### src/rtl/i2c_fnv_target.sv
// I2C target that folds every received write byte into an FNV-1a hash and returns the hash on reads.
// SCL/SDA are oversampled on clk; the hash updates one clk after the synchronised 8th SCL rise.
module i2c_fnv_target #(
  parameter logic [6:0] I2C_ADDR    = 7'h2A,
  parameter int         HASH_WIDTH  = 32,
  parameter int         SYNC_STAGES = 2
) (
  input  logic                  clk,
  input  logic                  rst_n,
  input  logic                  scl_in,
  input  logic                  sda_in,
  output logic                  sda_oe,
  output logic                  busy,
  output logic [HASH_WIDTH-1:0] hash_out,
  output logic                  hash_update,
  output logic [15:0]           byte_count
);

  localparam logic [63:0] BASIS_64 = (HASH_WIDTH == 64) ? 64'hCBF2_9CE4_8422_2325
                                                        : 64'h0000_0000_811C_9DC5;
  localparam logic [63:0] PRIME_64 = (HASH_WIDTH == 64) ? 64'h0000_0100_0000_01B3
                                                        : 64'h0000_0000_0100_0193;
  localparam logic [HASH_WIDTH-1:0] BASIS = BASIS_64[HASH_WIDTH-1:0];
  localparam logic [HASH_WIDTH-1:0] PRIME = PRIME_64[HASH_WIDTH-1:0];

  localparam logic [2:0] S_IDLE   = 3'd0;
  localparam logic [2:0] S_ADDR   = 3'd1;
  localparam logic [2:0] S_CMD    = 3'd2;
  localparam logic [2:0] S_WDATA  = 3'd3;
  localparam logic [2:0] S_RDATA  = 3'd4;
  localparam logic [2:0] S_IGNORE = 3'd5;

  // Constant-prime multiply as a sum of shifted copies, one per set prime bit
  function automatic logic [HASH_WIDTH-1:0] fnv_step(input logic [HASH_WIDTH-1:0] h,
                                                      input logic [7:0] b);
    logic [HASH_WIDTH-1:0] x;
    logic [HASH_WIDTH-1:0] acc;
    x   = h ^ {{(HASH_WIDTH-8){1'b0}}, b};
    acc = '0;
    for (int i = 0; i < HASH_WIDTH; i++) begin
      if (PRIME[i]) acc = acc + (x << i);
    end
    return acc;
  endfunction

  logic [SYNC_STAGES-1:0] scl_sync_q, sda_sync_q;
  logic                   scl_hist_q, sda_hist_q;
  logic                   scl_s, sda_s, scl_rise, scl_fall, start_det, stop_det;

  logic [2:0]            state_q, state_d, nxt_q, nxt_d;
  logic [3:0]            bit_cnt_q, bit_cnt_d;
  logic [6:0]            rx_q, rx_d;
  logic [HASH_WIDTH-1:0] tx_q, tx_d, hash_q, hash_d, hash_next;
  logic                  ack_q, ack_d, mack_q, mack_d;
  logic                  sda_oe_q, sda_oe_d, busy_q, busy_d, hash_upd_q, hash_upd_d;
  logic [15:0]           cnt_q, cnt_d;
  logic [7:0]            byte_in;

  assign scl_s     = scl_sync_q[SYNC_STAGES-1];
  assign sda_s     = sda_sync_q[SYNC_STAGES-1];
  assign scl_rise  = scl_s & ~scl_hist_q;
  assign scl_fall  = ~scl_s & scl_hist_q;
  assign start_det = scl_s & scl_hist_q & ~sda_s & sda_hist_q;
  assign stop_det  = scl_s & scl_hist_q & sda_s & ~sda_hist_q;
  assign byte_in   = {rx_q, sda_s};
  assign hash_next = fnv_step(hash_q, byte_in);
  assign hash_upd_d = (hash_d != hash_q);

  always_comb begin
    state_d   = state_q;
    nxt_d     = nxt_q;
    bit_cnt_d = bit_cnt_q;
    rx_d      = rx_q;
    tx_d      = tx_q;
    ack_d     = ack_q;
    mack_d    = mack_q;
    sda_oe_d  = sda_oe_q;
    busy_d    = busy_q;
    hash_d    = hash_q;
    cnt_d     = cnt_q;
    if (stop_det) begin
      state_d   = S_IDLE;
      sda_oe_d  = 1'b0;
      busy_d    = 1'b0;
      bit_cnt_d = 4'd0;
    end else if (start_det) begin
      state_d   = S_ADDR;
      sda_oe_d  = 1'b0;
      bit_cnt_d = 4'd0;
    end else begin
      case (state_q)
        S_ADDR, S_CMD, S_WDATA: begin
          if (scl_rise && bit_cnt_q < 4'd8) begin
            rx_d      = byte_in[6:0];
            bit_cnt_d = bit_cnt_q + 4'd1;
            if (bit_cnt_q == 4'd7) begin
              ack_d = 1'b1;
              nxt_d = S_WDATA;
              if (state_q == S_ADDR) begin
                // General call (0x00) is never claimed
                if (byte_in[7:1] == I2C_ADDR && I2C_ADDR != 7'h00) begin
                  busy_d = 1'b1;
                  nxt_d  = byte_in[0] ? S_RDATA : S_CMD;
                  tx_d   = hash_q;
                end else begin
                  ack_d = 1'b0;
                  nxt_d = S_IGNORE;
                end
              end else if (state_q == S_CMD) begin
                if (byte_in == 8'h01) begin
                  hash_d = BASIS;
                  cnt_d  = 16'd0;
                end else if (byte_in != 8'h02) begin
                  ack_d = 1'b0;
                  nxt_d = S_IGNORE;
                end
              end else begin
                hash_d = hash_next;
                if (cnt_q != 16'hFFFF) cnt_d = cnt_q + 16'd1;
              end
            end
          end else if (scl_rise && bit_cnt_q == 4'd8) begin
            bit_cnt_d = 4'd9;
          end else if (scl_fall && bit_cnt_q == 4'd8) begin
            sda_oe_d = ack_q;
          end else if (scl_fall && bit_cnt_q == 4'd9) begin
            bit_cnt_d = 4'd0;
            state_d   = nxt_q;
            sda_oe_d  = 1'b0;
            if (nxt_q == S_IGNORE) busy_d = 1'b0;
            if (nxt_q == S_RDATA) begin
              sda_oe_d = ~tx_q[HASH_WIDTH-1];
              tx_d     = {tx_q[HASH_WIDTH-2:0], 1'b1};
            end
          end
        end
        S_RDATA: begin
          // Ones shift in behind the snapshot, so reads past the hash return 0xFF
          if (scl_rise && bit_cnt_q < 4'd8) begin
            bit_cnt_d = bit_cnt_q + 4'd1;
          end else if (scl_rise && bit_cnt_q == 4'd8) begin
            mack_d    = ~sda_s;
            bit_cnt_d = 4'd9;
          end else if (scl_fall && bit_cnt_q == 4'd8) begin
            sda_oe_d = 1'b0;
          end else if (scl_fall && bit_cnt_q == 4'd9 && !mack_q) begin
            state_d  = S_IGNORE;
            busy_d   = 1'b0;
            sda_oe_d = 1'b0;
          end else if (scl_fall && bit_cnt_q != 4'd0) begin
            sda_oe_d = ~tx_q[HASH_WIDTH-1];
            tx_d     = {tx_q[HASH_WIDTH-2:0], 1'b1};
            if (bit_cnt_q == 4'd9) bit_cnt_d = 4'd0;
          end
        end
        default: sda_oe_d = 1'b0;
      endcase
    end
  end

  always_ff @(posedge clk or negedge rst_n) begin
    if (!rst_n) begin
      scl_sync_q <= '1;
      sda_sync_q <= '1;
      scl_hist_q <= 1'b1;
      sda_hist_q <= 1'b1;
      state_q    <= S_IDLE;
      nxt_q      <= S_IDLE;
      bit_cnt_q  <= 4'd0;
      rx_q       <= '0;
      tx_q       <= '0;
      ack_q      <= 1'b0;
      mack_q     <= 1'b0;
      sda_oe_q   <= 1'b0;
      busy_q     <= 1'b0;
      hash_q     <= BASIS;
      hash_upd_q <= 1'b0;
      cnt_q      <= 16'd0;
    end else begin
      scl_sync_q <= {scl_sync_q[SYNC_STAGES-2:0], scl_in};
      sda_sync_q <= {sda_sync_q[SYNC_STAGES-2:0], sda_in};
      scl_hist_q <= scl_s;
      sda_hist_q <= sda_s;
      state_q    <= state_d;
      nxt_q      <= nxt_d;
      bit_cnt_q  <= bit_cnt_d;
      rx_q       <= rx_d;
      tx_q       <= tx_d;
      ack_q      <= ack_d;
      mack_q     <= mack_d;
      sda_oe_q   <= sda_oe_d;
      busy_q     <= busy_d;
      hash_q     <= hash_d;
      hash_upd_q <= hash_upd_d;
      cnt_q      <= cnt_d;
    end
  end

  assign sda_oe      = sda_oe_q;
  assign busy        = busy_q;
  assign hash_out    = hash_q;
  assign hash_update = hash_upd_q;
  assign byte_count  = cnt_q;

endmodule
### config.mk
export PLATFORM = ihp-sg13g2
export DESIGN_NAME = i2c_fnv_target
export DESIGN_NICKNAME = d
export VERILOG_FILES = /design/src/rtl/i2c_fnv_target.sv
export SDC_FILE = /design/constraint.sdc
export NUM_CORES = 1
export LEC_CHECK = 0
export BUFFER_PORTS_ARGS = -buffer_cell sg13g2_buf_2
export CORE_MARGIN = 25
export CORE_UTILIZATION = 59
export DETAILED_ROUTE_END_ITERATION = 8
export PLACE_DENSITY = 0.81
export SETUP_SLACK_MARGIN = 0.1
export SYNTH_ARGS = -nofsm -noshare
export SYNTH_HDL_FRONTEND = slang
export SYNTH_SLANG_ARGS = --single-unit
### constraint.sdc
create_clock -name clk -period 3.3 [get_ports clk]
set_clock_uncertainty 0.05 [all_clocks]
set_input_delay 0.495 -clock clk [delete_from_list [all_inputs] [get_ports clk]]
set_output_delay 0.495 -clock clk [all_outputs]
set_load 0.01 [all_outputs]
[Yosys cells after proc, flatten, opt, wreduce, memory -nomap -nowiden]
Index checks and enable logic that the tools add are counted.
Cells by class
  add/subtract/negate cells: 7
  bitwise operators: 17
  $lt $le $gt $ge: 1
  muxes and demuxes: 88
  reduce and logical (&&, ||, !) cells: 22
  eq/ne operators: 55
Operator list (number)
  2-to-1 mux 32 bit: 21
  adder 32 bit: 5
  case mux 32 bit (2 select lines): 1
  inequality test 4 bit, second input constant: 15
  2-to-1 mux 16 bit: 3
  2-to-1 mux 3 bit: 16
  2-to-1 mux 4 bit: 12
  inequality test 6 bit, second input constant: 7
  inequality test 3 bit, second input constant: 11
  inequality test 32 bit: 1
  XOR 32 x 8 -> 32 bit: 1
  2-to-1 mux 1 bit: 31
  adder 16 x 1 -> 16 bit, second input constant: 1
  inequality test 16 bit, second input constant: 1
  AND reduction 15 bit: 1
  AND reduction 13 bit: 1
  inequality test 2 bit, second input constant: 5
  AND reduction 5 bit: 2
  equality test 3 bit, second input constant: 3
  inverter 1 bit: 9
  AND reduction 9 bit: 1
  equality test 4 bit, second input constant: 2
  equality test 8 x 1 -> 1 bit, second input constant: 1
  inequality test 8 x 2 -> 1 bit, second input constant: 1
  22 further kinds: 38
Word-level totals
  flip-flop bits (word level): 108
  bits of input ports: 4
  output and inout bits: 51

[Longest topological paths before layout]
Gate-level depths: netlist of the first run.
  depth in word-level cells: 14
  depth in mapped cells: 28
  mapped depth without buffers: 19

[Worst setup path after synthesis of the first run]
No wires, ideal clock.
  path kind: flip-flop to flip-flop
  from: register hash_q[1], in the netlist hash_out[1]
  to: register hash_upd_q, in the netlist hash_update
  data required time: 3.118 ns
  buffers on the path: 5
  data arrival time: 3.136 ns
  path slack: -0.017 ns
  cell stages (with the launch flop): 25
  cells stage by stage: dfrbpq_1 -> buf_8 -> xnor2_1 -> buf_8 -> xnor2_1 -> buf_2 -> mux2_1 -> a221oi_1 -> and3_1 -> xor2_1 -> o21ai_1 -> nand3_1 -> nand3b_1 -> buf_4 -> a221oi_1 -> a21oi_2 -> buf_8 -> a21oi_2 -> mux2_1 -> and4_1 -> mux2_1 -> or4_1 -> nor4_1 -> and4_1 -> nand4_1
Between the ends
  longest elaborated chain between the ends: 14
  elaborated cells between the ends (all ways): 15
RTL lines
  from (decl): line 53  | logic [HASH_WIDTH-1:0] tx_q, tx_d, hash_q, hash_d, hash_next;
  from (signal assigned): line 193  | hash_q <= hash_d;
  XOR 32 x 8 -> 32 bit: line 38  | x = h ^ {{(HASH_WIDTH-8){1'b0}}, b};
  adder 32 bit (5 in a row): line 41  | if (PRIME[i]) acc = acc + (x << i);
  2-to-1 mux 32 bit: line 109  | end else if (state_q == S_CMD) begin
  2-to-1 mux 32 bit: line 99  | if (state_q == S_ADDR) begin
  2-to-1 mux 32 bit: line 96  | if (bit_cnt_q == 4'd7) begin
  2-to-1 mux 32 bit: line 93  | if (scl_rise && bit_cnt_q < 4'd8) begin
  2-to-1 mux 32 bit: line 91  | case (state_q)
  2-to-1 mux 32 bit: line 86  | end else if (start_det) begin
  2-to-1 mux 32 bit: line 81  | if (stop_det) begin
  inequality test 32 bit *: line 67  | assign hash_upd_d = (hash_d != hash_q);
  via hash_upd_d: line 55  | logic sda_oe_q, sda_oe_d, busy_q, busy_d, hash_upd_q, hash_upd_d;
  to (signal assigned): line 194  | hash_upd_q <= hash_upd_d;
  to (decl): line 55
The timed path passes the listed nets; every way through them passes the cells marked *.
A chain may end at the register's enable or synchronous reset.

[Worst setup path after layout of the first run]
  from: register rx_q[0]
  to: register hash_upd_q, in the netlist hash_update
Between the ends
  longest elaborated chain between the ends: 14
  elaborated cells between the ends (all ways): 16
RTL lines
  from (decl): line 52  | logic [6:0] rx_q, rx_d;
  from (signal assigned): line 187  | rx_q <= rx_d;
  XOR 32 x 8 -> 32 bit: line 38
  adder 32 bit (5 in a row): line 41
  2-to-1 mux 32 bit *: line 109
  2-to-1 mux 32 bit *: line 99
  2-to-1 mux 32 bit *: line 96
  2-to-1 mux 32 bit *: line 93
  2-to-1 mux 32 bit *: line 91
  2-to-1 mux 32 bit *: line 86
  2-to-1 mux 32 bit *: line 81
  inequality test 32 bit *: line 67
  via hash_upd_d: line 55
Marks and branches as above.

==> impl_results.md, run 1 <==
- Status: finished, violations left
- Failing checks: max-fanout violations, negative setup slack
- Slew Limit Headroom: 75.8%
- CTS buffer count: 17
- Global-route wire length before repair: 90.6 mm
- Post-synth top flop: dfrbpq_1
- Vias: 15600
- Synthesized area per cell: 12.2 sq um
- Fin. max-slew vios: 0
- Worst r2r dst: hash_update
- Die height: 246 um
- CP peak stage delay: 240 ps
- Post-synthesis xor/xnor area fraction: 12.2%
- Sequential area share after synthesis: 23.4%
- Largest family of logic cells by synthesized area: simple AND/OR/NAND/NOR gates
- GRT Total Usage: 12.2%
- DPL Wire Length: 45.7 mm
- Final std cells w/o fill: 2329
- Hold Path Class: register to register
- Worst EP arrival: 3790 ps
- Largest net degree at the start of global routing: 17
- Crit start category: register
- Most frequent CP cell: nand3_1
- Worst-Skew Late Latency: 310 ps
- Ant. Diodes: 0
- Row count: 51
- Proportion of synthesized area in mux cells: 3.93%
- CTS root buffer: buf_8
- Setup violators final: 5
- Final ANT Viol Nets: 0
- Simple-gate share of the synthesized area: 28.6%
- Flops & latches, synth: 108
- Starting Density: 60.1%
- Worst-margin pin slew: 606 ps
- Leak: 846 nW
- H-tree levels: 4
- Die Width: 246 um
- Io pins: 55
- Crit path max fanout: 7
- Drt first pass iters: 5
- Cells after DPL: 2213
- Final Cycle Share: 111%
- Setup crit start: rx_q[0]
- Final Power: 0.00633 W
- Die ar.: 0.0604 sq mm
- Max-cap violations: 0
- Peak supply drop: 10.6 mV
- Post-Route Setup TNS: -1350 ps
- Fin. Hold Viols: 0
- Clock transition at path regs: 30 ps
- WS Path Type: register to register
- Fillers: 1744
- # port buffers: 54
- N_taps: 0
- FMAX: 0.272 GHz
- CP Depth: 25
- # DRC: 0
- Critical path buffer and inverter count: 7
- Unrepaired setup endpoints after global routing: yes
- Pins over their fanout limit: 1
- Initial antenna violation count: 0
- Reg2reg start: rx_q[0]
- Core footprint: 0.0377 sq mm
- Fraction of layout cells with a size suffix above 1: 9.10%
- Net Count, Synth: 1864
- R2r worst-path depth: 25
- Post-synthesis compound-gate area fraction: 21.4%
- Post-Synthesis Cells: 1860
- Nets: 2320
- Slowest cell on crit path: a221oi_1
- CTS tree: built
- Via-to-Cell Ratio: 6.71
- Pwr per Cell Area: 233 mW/mm^2
- Longest Clk Path Bufs: 2
- DRT iter0 DRCs: 1468
- Routed wire length: 59.2 mm
- Cell family with most CP delay: simple AND/OR/NAND/NOR gates
- Total grt overflow: 0
- Yosys warns: 1
- Area growth syn-to-layout: 20.0%
- Min Tclk post-route: 3670 ps
- Synthesized cell area: 0.0226 sq mm
- Crit path to: hash_update
- Synth unique cells: 32
- Wirelength per Cell: 25.4 um
- GPL Wtd Cong: 0.551
- Hold slack final: 143 ps
- Vias in the first global route: 14100
- Worst setup margin: -371 ps
- CP endpoint kind: register
- Clock sinks: 108
- Flop2flop setup slack: -370 ps
- Pre-CTS setup slack: -378 ps
- Worst path required time: 3420 ps
==> stage by stage <==
step	cell area [sq um]	util [%]
detailed placement	25300	67.1
global placement	25300	67.1
global route	27200	72.1
CTS	26500	70.5
floorplan	22700	-
finish	27200	72.1
==> synthesized netlist by cell type, types with 3 or more instances <==
library cell    n  share of area, %
a221oi_1       30               1.9
nor3_1         73               2.9
or2_1          27               1.1
nor4_1         20              0.96
nand2_1       201               6.4
or3_1          14              0.79
inv_1          52               1.3
and4_1          6              0.38
o21ai_1       233               9.3
buf_8          16               1.7
nand2b_1       38               1.5
buf_1         145               4.6
nand3_1        69               2.8
xnor2_1       146               9.4
a21oi_1       139               5.6
xor2_1         44               2.8
nor2b_1        25               1.0
mux2_1         49               3.9
and2_1         48               1.9
buf_4          21               1.3
or4_1           8              0.51
nand4_1        26               1.3
nand3b_1       11              0.62
and3_1         18               1.0
nor2_1        163               5.2
a21oi_2         3              0.19
a22oi_1        42               2.0
dfrbpq_1      108                23
a21o_1         42               2.4
buf_2          39               1.6
==> worst min path at each step <==
stage             startpoint             to  slack, ps  cells past startpoint
6_report       scl_sync_q[0]  scl_sync_q[1]        140                      0
2_1_floorplan  scl_sync_q[0]  scl_sync_q[1]        130                      0
3_5_place_dp   scl_sync_q[0]  scl_sync_q[1]        140                      0
5_1_grt        scl_sync_q[0]  scl_sync_q[1]        150                      0
3_3_place_gp   sda_sync_q[0]  sda_sync_q[1]        130                      0
4_1_cts        scl_sync_q[0]  scl_sync_q[1]        140                      0
==> sequential cells by signal, summed over array words and instances, names as in the netlist <==
| register | flops |
|---|---|
| hash_out | 32 |
| tx_q | 32 |
| byte_count | 16 |
| rx_q | 7 |
| bit_cnt_q | 4 |
| nxt_q | 3 |
| state_q | 3 |
| scl_sync_q | 2 |
| sda_sync_q | 2 |
| ack_q | 1 |
| busy | 1 |
| hash_update | 1 |
| mack_q | 1 |
| scl_hist_q | 1 |
| sda_hist_q | 1 |
| sda_oe | 1 |
==> kinds of logic after synthesis <==
group	count (synthesis)
simple gates	749
xor+xnor	190
compound gates	489
flops	108
buf+inv	275
mux	49
==> per-layer routing <==
metal / wire (um) / GRT usage [%] / vias to the layer above
Metal5: 134 / 0 / -
Metal4: 7290 / 1.04 / 19
Metal3: 24100 / 18.0 / 1204
Metal2: 27700 / 31.0 / 7035
Metal1: - / - / 7358
==> timing repair <==
item	in CTS	in global routing
pin swaps	53	74
hold buffers	0	0
setup buffers	38	46
resized for setup	25	40
setup endpoints to repair	5	9
==> area by class of cell <==
cell class                      count  area (sq um)  share of cell area, %
Clock buffer                       28           829                   3.05
Clock inverter                      4          21.8                 0.0802
Inverter                           54           298                   1.10
Multi-Input combinational cell   1477         15100                   55.7
Sequential cell                   108          5310                   19.6
Timing Repair Buffer              658          5580                   20.5
==> where the power goes <==
part / switching [W] / internal [W]
Combinational: 0.00175 / 0.00143
Clock: 0.000412 / 0.000768
Sequential: 0.0000443 / 0.00192
Total: 0.00221 / 0.00412
==> cell usage in the layout, fill, tap and decap left out, types with 44 or more instances in the layout <==
| cell type | n |
|---|---|
| buf_1 | 516 |
| o21ai_1 | 233 |
| nand2_1 | 200 |
| nor2_1 | 160 |
| xnor2_1 | 146 |
| a21oi_1 | 130 |
| buf_2 | 111 |
| dfrbpq_1 | 95 |
| nor3_1 | 72 |
| nand3_1 | 69 |
| inv_1 | 56 |
| mux2_1 | 49 |
| and2_1 | 48 |
| xor2_1 | 44 |
No activity file was read; power rests on OpenSTA's default activity.
==> run 2, diff against run 1 <==
CTS_BUF_LIST = sg13g2_buf_2 sg13g2_buf_4 sg13g2_buf_8   (was not set)
GPL_TIMING_DRIVEN = 0   (was not set)
==> run 2 against run 1 <==
  * The run still ends with max-fanout violations, negative setup slack unresolved
  * Sequential share of layout area is essentially flat
  * Core utilization shrank 0.072 points
  * Total power is 1.0% lower
  * Flip-flop and latch count stayed put
  * Count of clock-buffer cells in the layout unchanged
  * Die area unchanged
  * Cell area is 0.10% lower
  * Register-to-register slack got worse by 390 ps
  * Clock power down 31%
  * First-iteration DRC count is 21% higher
  * Fmax fell by 9.7%
  * Largest cell class unchanged
  * Highest routed layer unchanged
==> impl_results.md, run 2 (same netlist as run 1, synthesis figures left out) <==
- CTS buffer count: 17
- Final Cycle Share: 123%
- H-tree levels: 4
- Flop2flop setup slack: -760 ps
- Hold Path Class: register to register
- Setup violators final: 6
- Via-to-Cell Ratio: 6.98
- Max-cap violations: 0
- DPL Wire Length: 49.7 mm
- CP endpoint kind: register
- GR Util Metal2: 33.5%
- Worst path required time: 3330 ps
- CTS root buffer: buf_8
- CTS tree: built
- DRT iter0 DRCs: 1769
- Clock transition at path regs: 40 ps
- Reg2reg start: hash_out[2]
- Worst Hold Path Cells: 0
- Row count: 51
- Crit path max fanout: 8
- Longest Clk Path Bufs: 2
- Final std cells w/o fill: 2259
- Initial antenna violation count: 0
- Crit start category: register
- Worst r2r dst: hash_update
- Die ar.: 0.0604 sq mm
- Clock sinks: 108
- R2r worst-path depth: 26
- Most frequent cells in the layout: 353 x buf_1, 233 x o21ai_1, 194 x nand2_1, 156 x nor2_1, 146 x xnor2_1
- Hold Crit Start: scl_sync_q[0]
- Final core occ: 72.0%
- Die Width: 246 um
- Worst setup margin: -764 ps
- DR WL Metal3: 27.5 mm
- Pre-CTS setup slack: -1310 ps
- Worst EP arrival: 4090 ps
- Global routing's busiest layer: Metal2
- GPL Wtd Cong: 0.535
- Drt first pass iters: 5
- Routed Metal2 length: 29.1 mm
- WS Path Type: register to register
- N_taps: 0
- Slew Limit Headroom: 84.7%
- # DRC: 0
- Ant. Diodes: 0
- Total grt overflow: 0
- Pins over their fanout limit: 1
- Worst-margin pin slew: 383 ps
- Pwr per Cell Area: 231 mW/mm^2
- Fin. max-slew vios: 0
- Vias in the first global route: 14000
- Commonest non-fill, non-tap cell in the layout: buf_1
- GRT Metal4 Usage: 1.99%
- Failing checks: max-fanout violations, negative setup slack
- Hold slack final: 148 ps
- Final ANT Viol Nets: 0
- Io pins: 55
- Worst-Skew Late Latency: 240 ps
- Routed wire length: 66.4 mm
- Peak supply drop: 11.3 mV
- Fraction of layout cells with a size suffix above 1: 14.2%
- Vias: 15800
- Largest net degree at the start of global routing: 17
- Die height: 246 um
- Nets: 2250
- Worst Hold End: scl_sync_q[1]
- Wirelength per Cell: 29.4 um
- Starting Density: 60.1%
- GRT Total Usage: 13.6%
- FMAX: 0.246 GHz
- Area growth syn-to-layout: 19.9%
- Wire length on Metal4: 9.43 mm
- Cells after DPL: 2047
- Status: finished, violations left
- Fin. Hold Viols: 0
- Global-route wire length before repair: 98.2 mm
- GR Layer Usage Metal3: 20.5%
- Min Tclk post-route: 4060 ps
- Core footprint: 0.0377 sq mm
- Hold buffer count at CTS: 0
- # port buffers: 54
- Unrepaired setup endpoints after global routing: yes
- Fillers: 1817
- Leak: 845 nW
[run 2: changes by cell type in the layout (fill, tap and decap cells not counted), moves of 6 or more]
cell     previous run  this run
nand2_1           200       194
buf_8              27        68
buf_1             516       353
nand2_2             1         7
buf_16             18         3
buf_4              14        50
buf_2             111       142
[run 2: metal layers]
layer | share of wire [%] | vias to the layer above
Metal1 | - | 7213
Metal2 | 44 | 7159
Metal3 | 41 | 1334
Metal4 | 14 | 65
Metal5 | 0.58 | -
[run 2: worst max path at each step]
stage                 start     endpoint  slack, ps  cells after the start
3_5_place_dp    hash_out[4]  hash_update      -1310                     27
6_report        hash_out[2]  hash_update       -760                     26
2_1_floorplan   hash_out[1]  hash_update         50                     25
3_3_place_gp    hash_out[9]  hash_update       -730                     22
4_1_cts        hash_out[12]  hash_update       -460                     26
5_1_grt             rx_q[1]  hash_update       -820                     33
[run 2: worst max-delay path, stage by stage, from the launching register on]
cell      delay, ps
dfrbpq_2        190
buf_8            80
buf_16           70
xor2_1          140
buf_2           130
o21ai_1         170
nand2_1         130
xnor2_1         170
buf_1           110
nand3_1         100
a221oi_1        230
a21oi_2         120
o21ai_1         160
a21o_1          160
a221oi_1        100
buf_2           110
a21oi_2          80
buf_8            90
buf_8            80
a21oi_2          90
mux2_1          160
and4_2          220
mux2_1          170
or4_1           210
nor4_2          190
and4_1          200
nand4_1         190
[run 2: final cells by class]
type	instances	area, sq um	share of cell area, %
clock buffer	28	501	1.85
timing repair buffer	367	3430	12.6
buffer	221	2380	8.79
inverter	54	305	1.12
multi-input combinational	1477	15200	55.9
sequential	108	5310	19.6
clock inverter	4	21.8	0.0803
[run 2: stage by stage]
step / power (W) / instance area [sq um] / setup TNS (ps)
after global routing: 0.00652 / 27100 / -3700
after floorplan: 0.00384 / 22700 / 0
after global placement: 0.00425 / 23200 / -2530
after CTS: 0.00573 / 26400 / -1610
final: 0.00626 / 27100 / -3090
after detailed placement: 0.00439 / 24100 / -8050
[run 2: timing repair]
| action | 4_1_cts | 5_1_grt |
|---|---|---|
| endpoints found under the setup margin | 13 | 11 |
| gates resized for setup | 190 | 45 |
| pin swaps | 91 | 77 |
| setup buffers | 127 | 53 |
[run 2: where the power goes]
part	internal (W)	switching (W)	total, W
registers	0.00191	0.0000343	0.00195
logic	0.00158	0.00191	0.00350
clock network	0.000444	0.000374	0.000819
total	0.00394	0.00232	0.00626
